`config.mk`:
```
export PLATFORM = asap7
export DESIGN_NAME = linear_layer_sequencer
export DESIGN_NICKNAME = d
export VERILOG_FILES = /design/src/rtl/linear_layer_sequencer.sv
export SDC_FILE = /design/constraint.sdc
export NUM_CORES = 1
export LEC_CHECK = 0
export ABC_CLOCK_PERIOD_IN_PS = 444
export BUFFER_PORTS_ARGS = -buffer_cell BUFx4_ASAP7_75t_R
export CAP_MARGIN = 10
export CORE_UTILIZATION = 55
export CORNER = BC
export DETAILED_ROUTE_END_ITERATION = 6
export PLACE_DENSITY = 0.79
export SLEW_MARGIN = 40
export SYNTH_ARGS = -nofsm -noshare
export SYNTH_HDL_FRONTEND = slang
export SYNTH_SLANG_ARGS = --single-unit
```
`constraint.sdc`:
```
# times in ps, capacitances in fF
create_clock -name clk -period 444 [get_ports clk]
set_clock_uncertainty 20 [all_clocks]
set_input_delay 22.2 -clock clk [delete_from_list [all_inputs] [get_ports clk]]
set_output_delay 22.2 -clock clk [all_outputs]
set_load 0.5 [all_outputs]
```
`src/rtl/linear_layer_sequencer.sv`:
```
// rtl/linear_layer_sequencer.sv - row/chunk sequencer for a tiled linear layer
//
// Walks M output rows; each row streams C = K/N input chunks through a
// weight fetcher with LAT cycles of latency, then drains the fetch pipeline
// and presents the row result on a valid/ready handshake.
//
// Ports:
//   clk, rst         single clock, synchronous active-high reset
//   start            begin a full layer pass (only honoured while idle)
//   busy, done       pass in progress / one-cycle pulse after the last row
//   fetch_ready      fetcher can accept a beat
//   fetch_ce         fetcher clock enable, one per accepted input chunk
//   x_valid/x_ready  input chunk handshake
//   acc_clr, acc_en, bias_add   accumulator controls aligned to fetcher data
//   out_valid/out_ready         row result handshake
//   row_idx, chunk_idx          current row and chunk position
module linear_layer_sequencer #(
  parameter int M   = 6,
  parameter int N   = 4,
  parameter int K   = 16,
  parameter int LAT = 1
) (
  input  logic                         clk,
  input  logic                         rst,
  input  logic                         start,
  output logic                         busy,
  output logic                         done,
  input  logic                         fetch_ready,
  output logic                         fetch_ce,
  input  logic                         x_valid,
  output logic                         x_ready,
  output logic                         acc_clr,
  output logic                         acc_en,
  output logic                         bias_add,
  output logic                         out_valid,
  input  logic                         out_ready,
  output logic [$clog2(M)-1:0]         row_idx,
  output logic [$clog2(K/N)-1:0]       chunk_idx
);

  localparam int C  = K / N;
  localparam int RW = $clog2(M);
  localparam int CW = $clog2(C);
  localparam int DW = $clog2(LAT + 2);

  typedef enum logic [1:0] {IDLE, RUN, DRAIN, OUT} state_t;

  state_t          state;
  logic [DW-1:0]   drain_cnt;
  logic            done_r;
  logic            beat;

  // Delay line lane per stage: {beat, first chunk of row, last chunk of row}
  logic [2:0]            tap;
  logic [LAT-1:0][2:0]   dl;
  logic [LAT-1:0][2:0]   dl_shift;

  assign busy      = (state != IDLE);
  assign x_ready   = (state == RUN) && fetch_ready;
  assign beat      = x_ready && x_valid;
  assign fetch_ce  = beat;
  assign out_valid = (state == OUT);
  assign done      = done_r;

  assign tap = {beat, chunk_idx == '0, chunk_idx == CW'(C - 1)};

  generate
    if (LAT > 1) begin : g_deep
      assign dl_shift = {dl[LAT-2:0], tap};
    end else begin : g_one
      assign dl_shift = tap;
    end
  endgenerate

  // The flags only matter when their stage also carries a beat
  assign acc_en   = dl[LAT-1][2];
  assign acc_clr  = dl[LAT-1][2] && dl[LAT-1][1];
  assign bias_add = dl[LAT-1][2] && dl[LAT-1][0];

  always_ff @(posedge clk) begin
    if (rst) begin
      state     <= IDLE;
      row_idx   <= '0;
      chunk_idx <= '0;
      drain_cnt <= '0;
      done_r    <= 1'b0;
      dl        <= '0;
    end else begin
      done_r <= 1'b0;
      dl     <= dl_shift;
      case (state)
        IDLE: begin
          if (start) begin
            state     <= RUN;
            row_idx   <= '0;
            chunk_idx <= '0;
          end
        end
        RUN: begin
          if (beat) begin
            if (chunk_idx == CW'(C - 1)) begin
              chunk_idx <= '0;
              drain_cnt <= '0;
              state     <= DRAIN;
            end else begin
              chunk_idx <= chunk_idx + 1'b1;
            end
          end
        end
        DRAIN: begin
          // Covers LAT cycles for the last beat to reach the accumulator
          // plus one cycle for the accumulator to settle.
          if (drain_cnt == DW'(LAT)) begin
            state <= OUT;
          end else begin
            drain_cnt <= drain_cnt + 1'b1;
          end
        end
        OUT: begin
          if (out_ready) begin
            if (row_idx == RW'(M - 1)) begin
              row_idx <= '0;
              state   <= IDLE;
              done_r  <= 1'b1;
            end else begin
              row_idx <= row_idx + 1'b1;
              state   <= RUN;
            end
          end
        end
        default: state <= IDLE;
      endcase
    end
  end

endmodule

```
* Word level (Yosys, flattened, before mapping)
Cells that the tools add are included.
** Storage, ports and cells
- Flip-flop bits (word level) :: 13
- Output and inout bits :: 13
- Memories kept :: 0
- Memory bits (read-only) :: 0
- Bits in writable memories :: 0
- Input port bits :: 6
- Bits in latches :: 0
** Cells by class
- Multiply operators :: 0
- Divide/modulo/power cells :: 0
- Add/subtract/negate cells :: 3
- Reductions and logical operators :: 15
- Shift-type cells :: 0
- Bitwise operators :: 2
- Multiplexer cells :: 20
- $lt $le $gt $ge :: 0
- Equality and inequality tests :: 12
** Operator list (number)
- $mux 2 :: 11
- $ne 2x2->1 const B :: 5
- $mux 3 :: 3
- $pmux 2 s2 :: 2
- $pmux 2 s4 :: 1
- $reduce_bool 2->1 :: 4
- $eq 2x2->1 const B :: 3
- $pmux 3 s2 :: 1
- $reduce_and 3->1 :: 2
- $reduce_and 5->1 :: 1
- $add 2x1->2 const B :: 2
- $eq 2x1->1 const B :: 2
- $logic_and 1x1->1 :: 4
- $logic_not 2->1 :: 2
- $reduce_and 4->1 :: 1
- $add 3x1->3 const B :: 1
- $eq 3x3->1 const B :: 1
- $reduce_or 3->1 :: 1
- $mux 1 :: 2
- $ne 2x1->1 const B :: 1
- $not 1->1 :: 2

* Logic depth before layout (Yosys ltp)
Gate-level depths: netlist of the first run.
- Depth after elaboration :: 5
- Mapped depth :: 5
- Gate-level depth less buffers :: 4

* Worst setup path after synthesis of the first run
Ideal clock, no wire load.
- Path kind :: register to register
- Start :: register state[1]
- End :: register state[0]
- Buffers on the path :: 1
- Stages on the path, launching flop included :: 5
- Setup time :: 15.4 ps
- Path slack :: 276.2 ps
- Period minus slack after synthesis :: 167.8 ps
- Arrival :: 132.4 ps
- Cell sequence :: DFFHQNx1 BUFx6f OA211x2 OR2x4 AND4x2
** Between the ends
- Longest elaborated chain between the ends :: 5
- Elaborated cells between the ends (all ways) :: 13
- Those cells by class :: eq/ne (8); mux (1); reduce/logical (4)
** RTL lines
- from (decl) :: line 48 : state_t state;
- from (signal assigned) :: line 82 : state <= IDLE;
- from (signal assigned) :: line 94 : state <= RUN;
- from (signal assigned) :: line 104 : state <= DRAIN;
- $eq 2x1->1 :: line 59, 91
- $logic_and 1x1->1 :: line 59 : assign x_ready = (state == RUN) && fetch_ready;
- $logic_and 1x1->1 :: line 60 : assign beat = x_ready && x_valid;
- $ne 2x2->1 (no source line)
- $reduce_and 5->1 (no source line)
Several ways; a longest one is shown, not always the timed one.
A chain may end at the register's enable or synchronous reset.

* Worst setup path in the final report of the first run
- Start :: register state[1]
- End :: output fetch_ce
** Between the ends
- Longest elaborated chain between the ends :: 3
** RTL lines
- $eq 2x1->1 :: line 59
- $logic_and 1x1->1 :: line 59
- $logic_and 1x1->1 :: line 60
- to (decl) :: line 29 : output logic fetch_ce,
Every way passes these cells.

==> results of run 1 <==
-- flip-flops by register name, summed over array words and instances (netlist names) --
name and flops:
done 1, chunk_idx 2, drain_cnt 2, state 2
row_idx 3, dl 3
-- kinds of logic after synthesis --
kind of cell	count (synthesis)	synth area share, %
buffers and inverters	17	12.46
AND/OR/NAND/NOR	36	34.16
flip-flops	13	38.12
AO/OA/AOI/OAI	13	15.25
-- how the worst min path moves through the flow --
stage / slack (ps) / end / cells past startpoint
global placement: 18 / state[1] / 2
detailed placement: 19 / state[1] / 2
CTS: 2 / done / 3
floorplan: 2 / done / 1
global route: 2 / done / 3
finish: 2 / done / 3
-- synth_stat cells (2+ instances only) --
| cell type | count | area [sq um] |
|---|---|---|
| AO21x1 | 4 | 0.3499 |
| INVx1 | 12 | 0.5249 |
| OR2x4 | 2 | 0.2333 |
| DFFHQNx1 | 13 | 3.791 |
| AND4x1 | 3 | 0.3062 |
| OA211x2 | 2 | 0.2333 |
| OR2x2 | 2 | 0.1750 |
| NOR2x1 | 7 | 0.6124 |
| NAND2x1 | 7 | 0.6124 |
| OR3x1 | 2 | 0.1750 |
| AND3x1 | 9 | 0.7873 |
-- worst max-delay path, delay by kind of cell, from the launching register on --
family	cells	cell delay, ps
AND/OR/NAND/NOR	1	30
buffers and inverters	3	47
flip-flops	1	72
-- layout make-up --
type                            instances  area (sq um)  area share, %
Inverter                               13        0.6707          5.293
Clock buffer                            4        0.2916          2.301
Sequential cell                        13         3.791          29.92
Multi-Input combinational cell         49         4.913          38.78
Tap cell                               30        0.8748          6.904
Timing Repair Buffer                   22         2.129          16.80
-- power breakdown --
part           switching [mW]  internal [mW]
registers             0.00546         0.0471
clock network          0.0143         0.0120
logic                 0.00940         0.0130
-- metal layers --
| layer | up-vias | wire [microns] | track usage (%) | share of wire, % |
|---|---|---|---|---|
| M1 | 310 | - | - | - |
| M2 | 392 | 65 | 12.42 | 37 |
| M3 | 50 | 80 | 11.59 | 45 |
| M4 | 10 | 24 | 3.244 | 14 |
| M5 | 0 | 6 | 2.969 | 3.4 |
| M6 | 0 | 0 | 0 | 0 |
| M7 | - | 0 | 0 | 0 |
-- per-stage QoR --
stage / worst slack [ps] / hold slack, ps / std cells / utilization [%]
floorplan: 276.2 / 1.662 / 79 / -
global placement: 257.2 / 18.46 / 123 / 70.85
detailed placement: 254.3 / 18.78 / 123 / 70.85
CTS: 222.1 / 1.576 / 131 / 74.27
global route: 215.7 / 2.003 / 131 / 74.27
finish: 221.2 / 1.852 / 131 / 74.27
-- repair_timing --
item	in CTS	in global routing
hold buffers	4	0
hold endpoints to repair	5	0
setup buffers	0	0
==> results.yml, run 1 <==
timing:
  slew_viol_final: 0
  finalSetupViolCount: 0
  slew_headroom_pct: 73.02
  rsz0062_at_grt: "no"
  fin_crit_ps: 222.8
  final_hold_viol_count: 0
  tightest_slew_ps: 86.34
  clock.fmax_mhz: 4489
  setup_tns_ps: 0
  fin_crit_sh_pct: 50.18
critical_path:
  endpoint: "fetch_ce"
  path_cells: "INVx1 -> OR3x1 -> INVx1 -> BUFx4"
  r2r_end: "state[1]"
  reg2regPathDepth: 5
  crit_start: "state[1]"
  arrival_ps: 181
  crit_fanout: 12
  crit_slowest_cell: "DFFHQNx1"
  r2r_slack_ps: 250
  crit_path_frequent_cell: "INVx1"
  r2r-start: "state[0]"
  crit_type: "register to output pin"
  required_ps: 402
  cp-start-kind: "register"
  max_stage_delay_ps: 72
  end_kind: "output pin"
routing:
  wl_per_cell_microns: 1.344
  num_vias: 762
  drt_iter0_markers: 9
  ant_nets: 0
  drcViolationCount: 0
  routed_wl_microns: 176
  via_per_inst: 5.817
  dr.pass1.iters: 2
floorplanning:
  die_y_microns: 6.251
  core_sq_um: 17.06
  die-area_sq_um: 39.08
  ioPinCount: 19
  start_util_pct: 58.29
  row_count: 15
  die_w_microns: 6.251
cells_and_area:
  mostFrequentLayoutCells: "BUFx4 (18), DFFHQNx1 (13), INVx1 (12), AND3x1 (9), BUFx2 (8)"
  layout_commonest_cell: "BUFx4"
  area.growth.synth_to_final_pct: 27.41
  final_design_area_no_fill_sq_um: 12.67
  fillers: 100
  finalNetCount: 108
  antennaDiodeCount: 0
  final_layout_size_suffix_gt1_share_pct: 36.63
yosys:
  yosysUniqueCellTypes: 27
  ys_seq_area_share_pct: 38.12
  synth-seq-cells: 13
  netlist_area_sq_um: 9.944
  asyncSetResetFlopFracSynth_pct: 0
  synth_nets: 85
  ys.flop_type: "DFFHQNx1"
  syn_avg_cell_area_sq_um: 0.1259
  yosys_warnings: 1
  syn_inst: 79
cts:
  clkTransAtPathRegs_ps: 18
  cts_resized: 0
  insertion_delay_ps: 30
  ctsRootBufferMaster: "BUFx2"
  cts.sinks: 13
  numCtsBuffers: 3
  cts_tree: "done"
  h-tree-depth: 1
  clock_path_buffers: 2
global_routing:
  track_usage_pct: 6.129
  grt_pass1_wl_microns: 286
  grt_max_degree: 13
  grt_pass1_vias: 670
  grt-ovfl-total: 0
run:
  max-cap-violations: 0
pwr:
  p_per_area_mw_per_mm2: 7993
  vdd_ir_drop_max_mv: 2.181
  p_leak_nw: 7.801
  power.total_mw: 0.1013
hold_path:
  hp-start: "out_ready"
  hp-class: "primary input to register"
placed_design:
  dp_hpwl_microns: 130.3
  place.gp.congestion: 0.5111
  port_buffers: 18
  place_area_sq_um: 12.09
run_status:
  outcome: "finished, final reports clean"
(Power assumes the default switching activity.)
==> run 2, diff against run 1 <==
--- a/config.mk
+++ b/config.mk
@@ -5,13 +5,14 @@
 export SDC_FILE = /design/constraint.sdc
 export NUM_CORES = 1
 export LEC_CHECK = 0
-export ABC_CLOCK_PERIOD_IN_PS = 444
+export ABC_AREA = 1
+export ABC_CLOCK_PERIOD_IN_PS = 200
 export BUFFER_PORTS_ARGS = -buffer_cell BUFx4_ASAP7_75t_R
 export CAP_MARGIN = 10
-export CORE_UTILIZATION = 55
+export CORE_UTILIZATION = 49
 export CORNER = BC
 export DETAILED_ROUTE_END_ITERATION = 6
-export PLACE_DENSITY = 0.79
+export PLACE_DENSITY = 0.73
 export SLEW_MARGIN = 40
 export SYNTH_ARGS = -nofsm -noshare
 export SYNTH_HDL_FRONTEND = slang
==> constraint.sdc (replaced) <==
# times in ps, capacitances in fF
create_clock -name clk -period 200 [get_ports clk]
set_clock_uncertainty 20 [all_clocks]
set_input_delay 10 -clock clk [delete_from_list [all_inputs] [get_ports clk]]
set_output_delay 10 -clock clk [all_outputs]
set_load 0.5 [all_outputs]
==> results.yml, run 2 <==
yosys:
  syn_inst: 106
  yosysTopAreaCell: "DFFHQNx1"
  yosys_warnings: 1
  yosysUniqueCellTypes: 21
  netlist_area_sq_um: 13.17
  syn_avg_cell_area_sq_um: 0.1242
  asyncSetResetFlopFracSynth_pct: 0
  ys_top_cells_by_count: "NOR2x1 (19), INVx1 (14), DFFHQNx1 (13)"
  yosysTopAreaCellShare_pct: 28.79
  ys.flop_type: "DFFHQNx1"
  synth_nets: 112
  ys_seq_area_share_pct: 28.79
  post-synth-top-count-cell: "NOR2x1"
  synth.area.top_cells: "DFFHQNx1 (29%), NOR2x1 (13%), OAI21x1 (8.9%)"
  synth-seq-cells: 13
cts:
  clock_path_buffers: 2
  clkTransAtPathRegs_ps: 19
  ctsRootBufferMaster: "BUFx2"
  cts.sinks: 13
  numCtsBuffers: 3
  cts_tree: "done"
  insertion_delay_ps: 31
  cts_setup_buffers: 0
  h-tree-depth: 1
cells_and_area:
  layout_commonest_cell: "NOR2x1"
  seq_area_sq_um: 3.791
  fillers: 147
  reg_top3: "dl (3), row_idx (3)"
  multi_input_area_sq_um: 7.961
  area.growth.synth_to_final_pct: 26.24
  antennaDiodeCount: 0
  mostFrequentLayoutCells: "NOR2x1 (19), BUFx4 (18), INVx1 (14), DFFHQNx1 (13), BUFx2 (13)"
  final_layout_size_suffix_gt1_share_pct: 40.74
  finalNetCount: 142
timing:
  fin_crit_sh_pct: 93.37
  whs_ps: 1.149
  setup_tns_ps: 0
  fin_crit_ps: 186.7
  final_hold_viol_count: 0
  tightest_slew_ps: 46.65
  slew_viol_final: 0
  slew_headroom_pct: 85.42
  finalSetupViolCount: 0
  clock.fmax_mhz: 5355
  rsz0062_at_grt: "no"
critical_path:
  cp-start-kind: "register"
  crit_fanout: 7
  arrival_ps: 157
  required_ps: 170
  end_kind: "output pin"
  crit_type: "register to output pin"
  reg2regPathDepth: 8
routing:
  num_vias: 895
  wl_per_cell_microns: 1.234
  drcViolationCount: 0
  ant_nets: 0
  routed_wl_microns: 211
  routed-wl-m4_microns: 14
  dr.pass1.iters: 2
  m2_length_microns: 88
  via_per_inst: 5.234
  drt_iter0_markers: 13
  route.m3.wl_microns: 101
floorplanning:
  die_w_microns: 7.183
  ioPinCount: 19
  core_sq_um: 24.93
  row_count: 18
  start_util_pct: 52.81
  die_y_microns: 7.183
  die-area_sq_um: 51.60
placed_design:
  port_buffers: 18
  place.gp.congestion: 0.4792
  dp_hpwl_microns: 170.6
global_routing:
  grt_pass1_vias: 927
  grt-ovfl-total: 0
  track_usage_pct: 5.618
  grt_max_degree: 8
  grt_pass1_wl_microns: 371
pwr:
  sw_frac_of_total_pct: 46.79
  p_leak_nw: 10.35
  cell_internal_pwr_mw: 0.2802
  p_per_area_mw_per_mm2: 31680
  vdd_ir_drop_max_mv: 11.90
  share_comb_of_total_power_pct: 61.5
  seqPwrFrac_pct: 27.2
  power.switching_mw: 0.2464
  power.total_mw: 0.5266
  pwr-share-clk_pct: 11.3
run:
  max-cap-violations: 0
hold_path:
  hp-class: "primary input to register"
  min_path_cells: 4
run_status:
  outcome: "finished, final reports clean"
[run 2: layout make-up]
class | count | share of cell area, %
sequential | 13 | 22.81
clock buffer | 4 | 1.754
tap | 36 | 6.316
multi-input combinational | 72 | 47.89
timing repair buffer | 29 | 16.05
inverter | 17 | 5.175
[run 2: path summary, 6_finish.rpt]
| kind | start | end | slack (ps) |
|---|---|---|---|
| hold reg to reg | chunk_idx[1] | dl[1] | 25 |
| setup / recovery | state[1] | fetch_ce | 13 |
| hold / removal | x_valid | dl[2] | 1 |
| setup reg to reg | state[1] | drain_cnt[0] | 14 |
[run 2: logic make-up (layout without fill, tap and decap cells)]
| group | count (synthesis) | in the layout | share of synthesized area (%) |
|---|---|---|---|
| simple gates | 49 | 49 | 39.76 |
| compound gates | 22 | 22 | 19.49 |
| xor+xnor | 1 | 1 | 1.218 |
| buf+inv | 21 | 50 | 10.74 |
| flops | 13 | 13 | 28.79 |
[run 2: what timing repair did]
item                                   4_1_cts  5_1_grt
endpoints found under the hold margin       10        1
resized for setup                            0        0
hold buffers                                 8        1
[run 2: stage by stage]
stage / setup WS, ps / utilization, % / area (sq um) / cells
after floorplan: 25.95 / - / 13.17 / 106
final: 13.27 / 66.67 / 16.62 / 171
after global routing: 7.867 / 66.67 / 16.62 / 171
after CTS: 12.94 / 66.37 / 16.55 / 170
after global placement: 19.02 / 62.87 / 15.67 / 158
after detailed placement: 16.95 / 62.87 / 15.67 / 158
[run 2: power by group through the flow]
stage | sequential [mW] | combinational, mW | clock, mW
2_1_floorplan | 0.148 | 0.285 | 0
3_3_place_gp | 0.147 | 0.317 | 0
3_5_place_dp | 0.147 | 0.319 | 0
4_1_cts | 0.143 | 0.325 | 0.0603
5_1_grt | 0.144 | 0.337 | 0.0633
6_report | 0.143 | 0.324 | 0.0597
[run 2: per-layer routing]
layer	GRT usage, %	vias up	part of all wire (%)
M1	-	386	-
M2	11.82	461	42
M3	11.56	38	48
M4	1.885	10	6.6
M5	2.010	0	2.4
M6	0	0	0
M7	0	-	0
[run 2: critical path, stage by stage, from the launching register on]
cell	delay (ps)
DFFHQNx1	38
BUFx3	24
INVx4	12
NOR2x2	14
AND3x1	20
BUFx4	17
==> run 3, diff against run 2 <==
--- a/config.mk
+++ b/config.mk
@@ -6,11 +6,12 @@
 export NUM_CORES = 1
 export LEC_CHECK = 0
 export ABC_AREA = 1
-export ABC_CLOCK_PERIOD_IN_PS = 200
+export ABC_CLOCK_PERIOD_IN_PS = 160
 export BUFFER_PORTS_ARGS = -buffer_cell BUFx4_ASAP7_75t_R
 export CAP_MARGIN = 10
 export CORE_UTILIZATION = 49
 export CORNER = BC
+export CTS_CLUSTER_SIZE = 8
 export DETAILED_ROUTE_END_ITERATION = 6
 export PLACE_DENSITY = 0.73
 export SLEW_MARGIN = 40
==> constraint.sdc (replaced) <==
# times in ps, capacitances in fF
create_clock -name clk -period 160 [get_ports clk]
set_clock_uncertainty 20 [all_clocks]
set_input_delay 8 -clock clk [delete_from_list [all_inputs] [get_ports clk]]
set_output_delay 8 -clock clk [all_outputs]
set_load 0.5 [all_outputs]
==> results.yml, run 3 (synthesis results as in run 2) <==
cts:
  clkTransAtPathRegs_ps: 18
  cts_tree: "done"
  ctsRootBufferMaster: "BUFx2"
  insertion_delay_ps: 31
  cts.sinks: 13
  clock_path_buffers: 2
  h-tree-depth: 1
  numCtsBuffers: 3
critical_path:
  path_cells: "BUFx6f -> BUFx6f -> NOR2x2 -> NAND2x2 -> NAND2x2 -> NOR2x2 -> BUFx3 -> AOI21x1"
  crit_fanout: 4
  cp-start-kind: "register"
  crit_type: "register to register"
  r2r_slack_ps: -20
  end_kind: "register"
  arrival_ps: 182
  max_stage_delay_ps: 45
  crit_slowest_cell: "DFFHQNx1"
  required_ps: 162
cells_and_area:
  area.growth.synth_to_final_pct: 55.92
  mostFrequentLayoutCells: "BUFx3 (25), NOR2x1 (19), BUFx4 (15), INVx1 (14)"
  reg_top3: "dl (3), row_idx (3)"
  antennaDiodeCount: 0
  fin_util_pct: 82.34
  fillers: 118
  finalNetCount: 175
  layout_commonest_cell: "BUFx3"
  final_layout_size_suffix_gt1_share_pct: 53.57
floorplanning:
  start_util_pct: 52.81
  core_sq_um: 24.93
  row_count: 18
  die_w_microns: 7.183
  ioPinCount: 19
  die-area_sq_um: 51.60
  die_y_microns: 7.183
run_status:
  outcome: "finished with violations"
  violations: "setup timing"
global_routing:
  grt_pass1_wl_microns: 440
  grt_pass1_vias: 1070
  grt-ovfl-total: 0
  track_usage_pct: 6.774
  grt_max_degree: 8
pwr:
  p_per_area_mw_per_mm2: 43940
  vdd_ir_drop_max_mv: 17.18
  power.total_mw: 0.9020
  p_leak_nw: 14.93
timing:
  setup_slack_ps: -19.58
  fin_crit_ps: 179.6
  fin_crit_sh_pct: 112.2
  clock.fmax_mhz: 5568
  slew_viol_final: 0
  finalSetupViolCount: 14
  slew_headroom_pct: 84.18
  rsz0062_at_grt: "yes"
  whs_ps: 7.927
  tightest_slew_ps: 50.64
  final_hold_viol_count: 0
placed_design:
  dp_hpwl_microns: 188.4
  pre_cts_ws_ps: -11.91
  port_buffers: 18
  place.gp.congestion: 0.4791
run:
  max-cap-violations: 0
routing:
  dr.pass1.iters: 1
  ant_nets: 0
  wl_per_cell_microns: 1.260
  via_per_inst: 5.265
  routed_wl_microns: 257
  drcViolationCount: 0
  drt_iter0_markers: 0
  num_vias: 1074
hold_path:
  hp-class: "primary input to register"
run 3: cell types whose count changed in the layout (fill, tap and decap cells not counted), sizes merged:
cell,delta
BUF,+33
run 3: what timing repair did:
action                                 4_1_cts  5_1_grt
setup endpoints to repair                   12       14
gates cloned                                 0        0
hold buffers                                 9        0
resized for setup                           16        1
pin swaps                                   15        7
endpoints found under the hold margin       12        0
setup buffers                               14        1
run 3: power by group:
part / switching [mW] / internal (mW)
logic: 0.311 / 0.336
registers: 0.0171 / 0.162
clock network: 0.0418 / 0.0333
total: 0.370 / 0.532
run 3: layer usage:
layer  global-route usage [%]  routed length (microns)  up-vias
M7                          0                        0        -
M6                          0                        0        0
M5                      2.429                        8        0
M4                      2.213                       17       11
M3                      14.93                      133       43
M2                      13.12                       97      570
M1                          -                        -      450
run 3: path summary, 6_finish.rpt:
check / from / depth (start not counted) / end
setup / recovery: state[0] / 8 / row_idx[0]
hold reg to reg: drain_cnt[1] / 3 / drain_cnt[1]
hold / removal: fetch_ready / 5 / dl[2]
setup reg to reg: state[0] / 8 / row_idx[0]
run 3: layout make-up:
cell class,count,area (sq um),share of cell area (%)
multi-input combinational,72,8.281,40.34
sequential,13,3.791,18.47
clock buffer,4,0.2916,1.420
timing repair buffer,62,6.182,30.11
tap,36,1.050,5.114
inverter,17,0.9331,4.545
run 3: per-stage QoR:
stage / std cells / cell area [sq um] / TNS (ps)
after floorplan: 106 / 13.21 / -57.68
after global placement: 176 / 17.44 / -67.24
after detailed placement: 176 / 17.44 / -80.49
after CTS: 203 / 20.38 / -188.8
after global routing: 204 / 20.53 / -263.4
final: 204 / 20.53 / -197.9
run 3: worst max-delay path, delay by kind of cell, from the launching register on:
kind | cells | cell delay [ps]
AOI/OAI and AO/OA | 1 | 8
DFF | 1 | 45
buffers and inverters | 3 | 49
and+or+nand+nor | 4 | 45
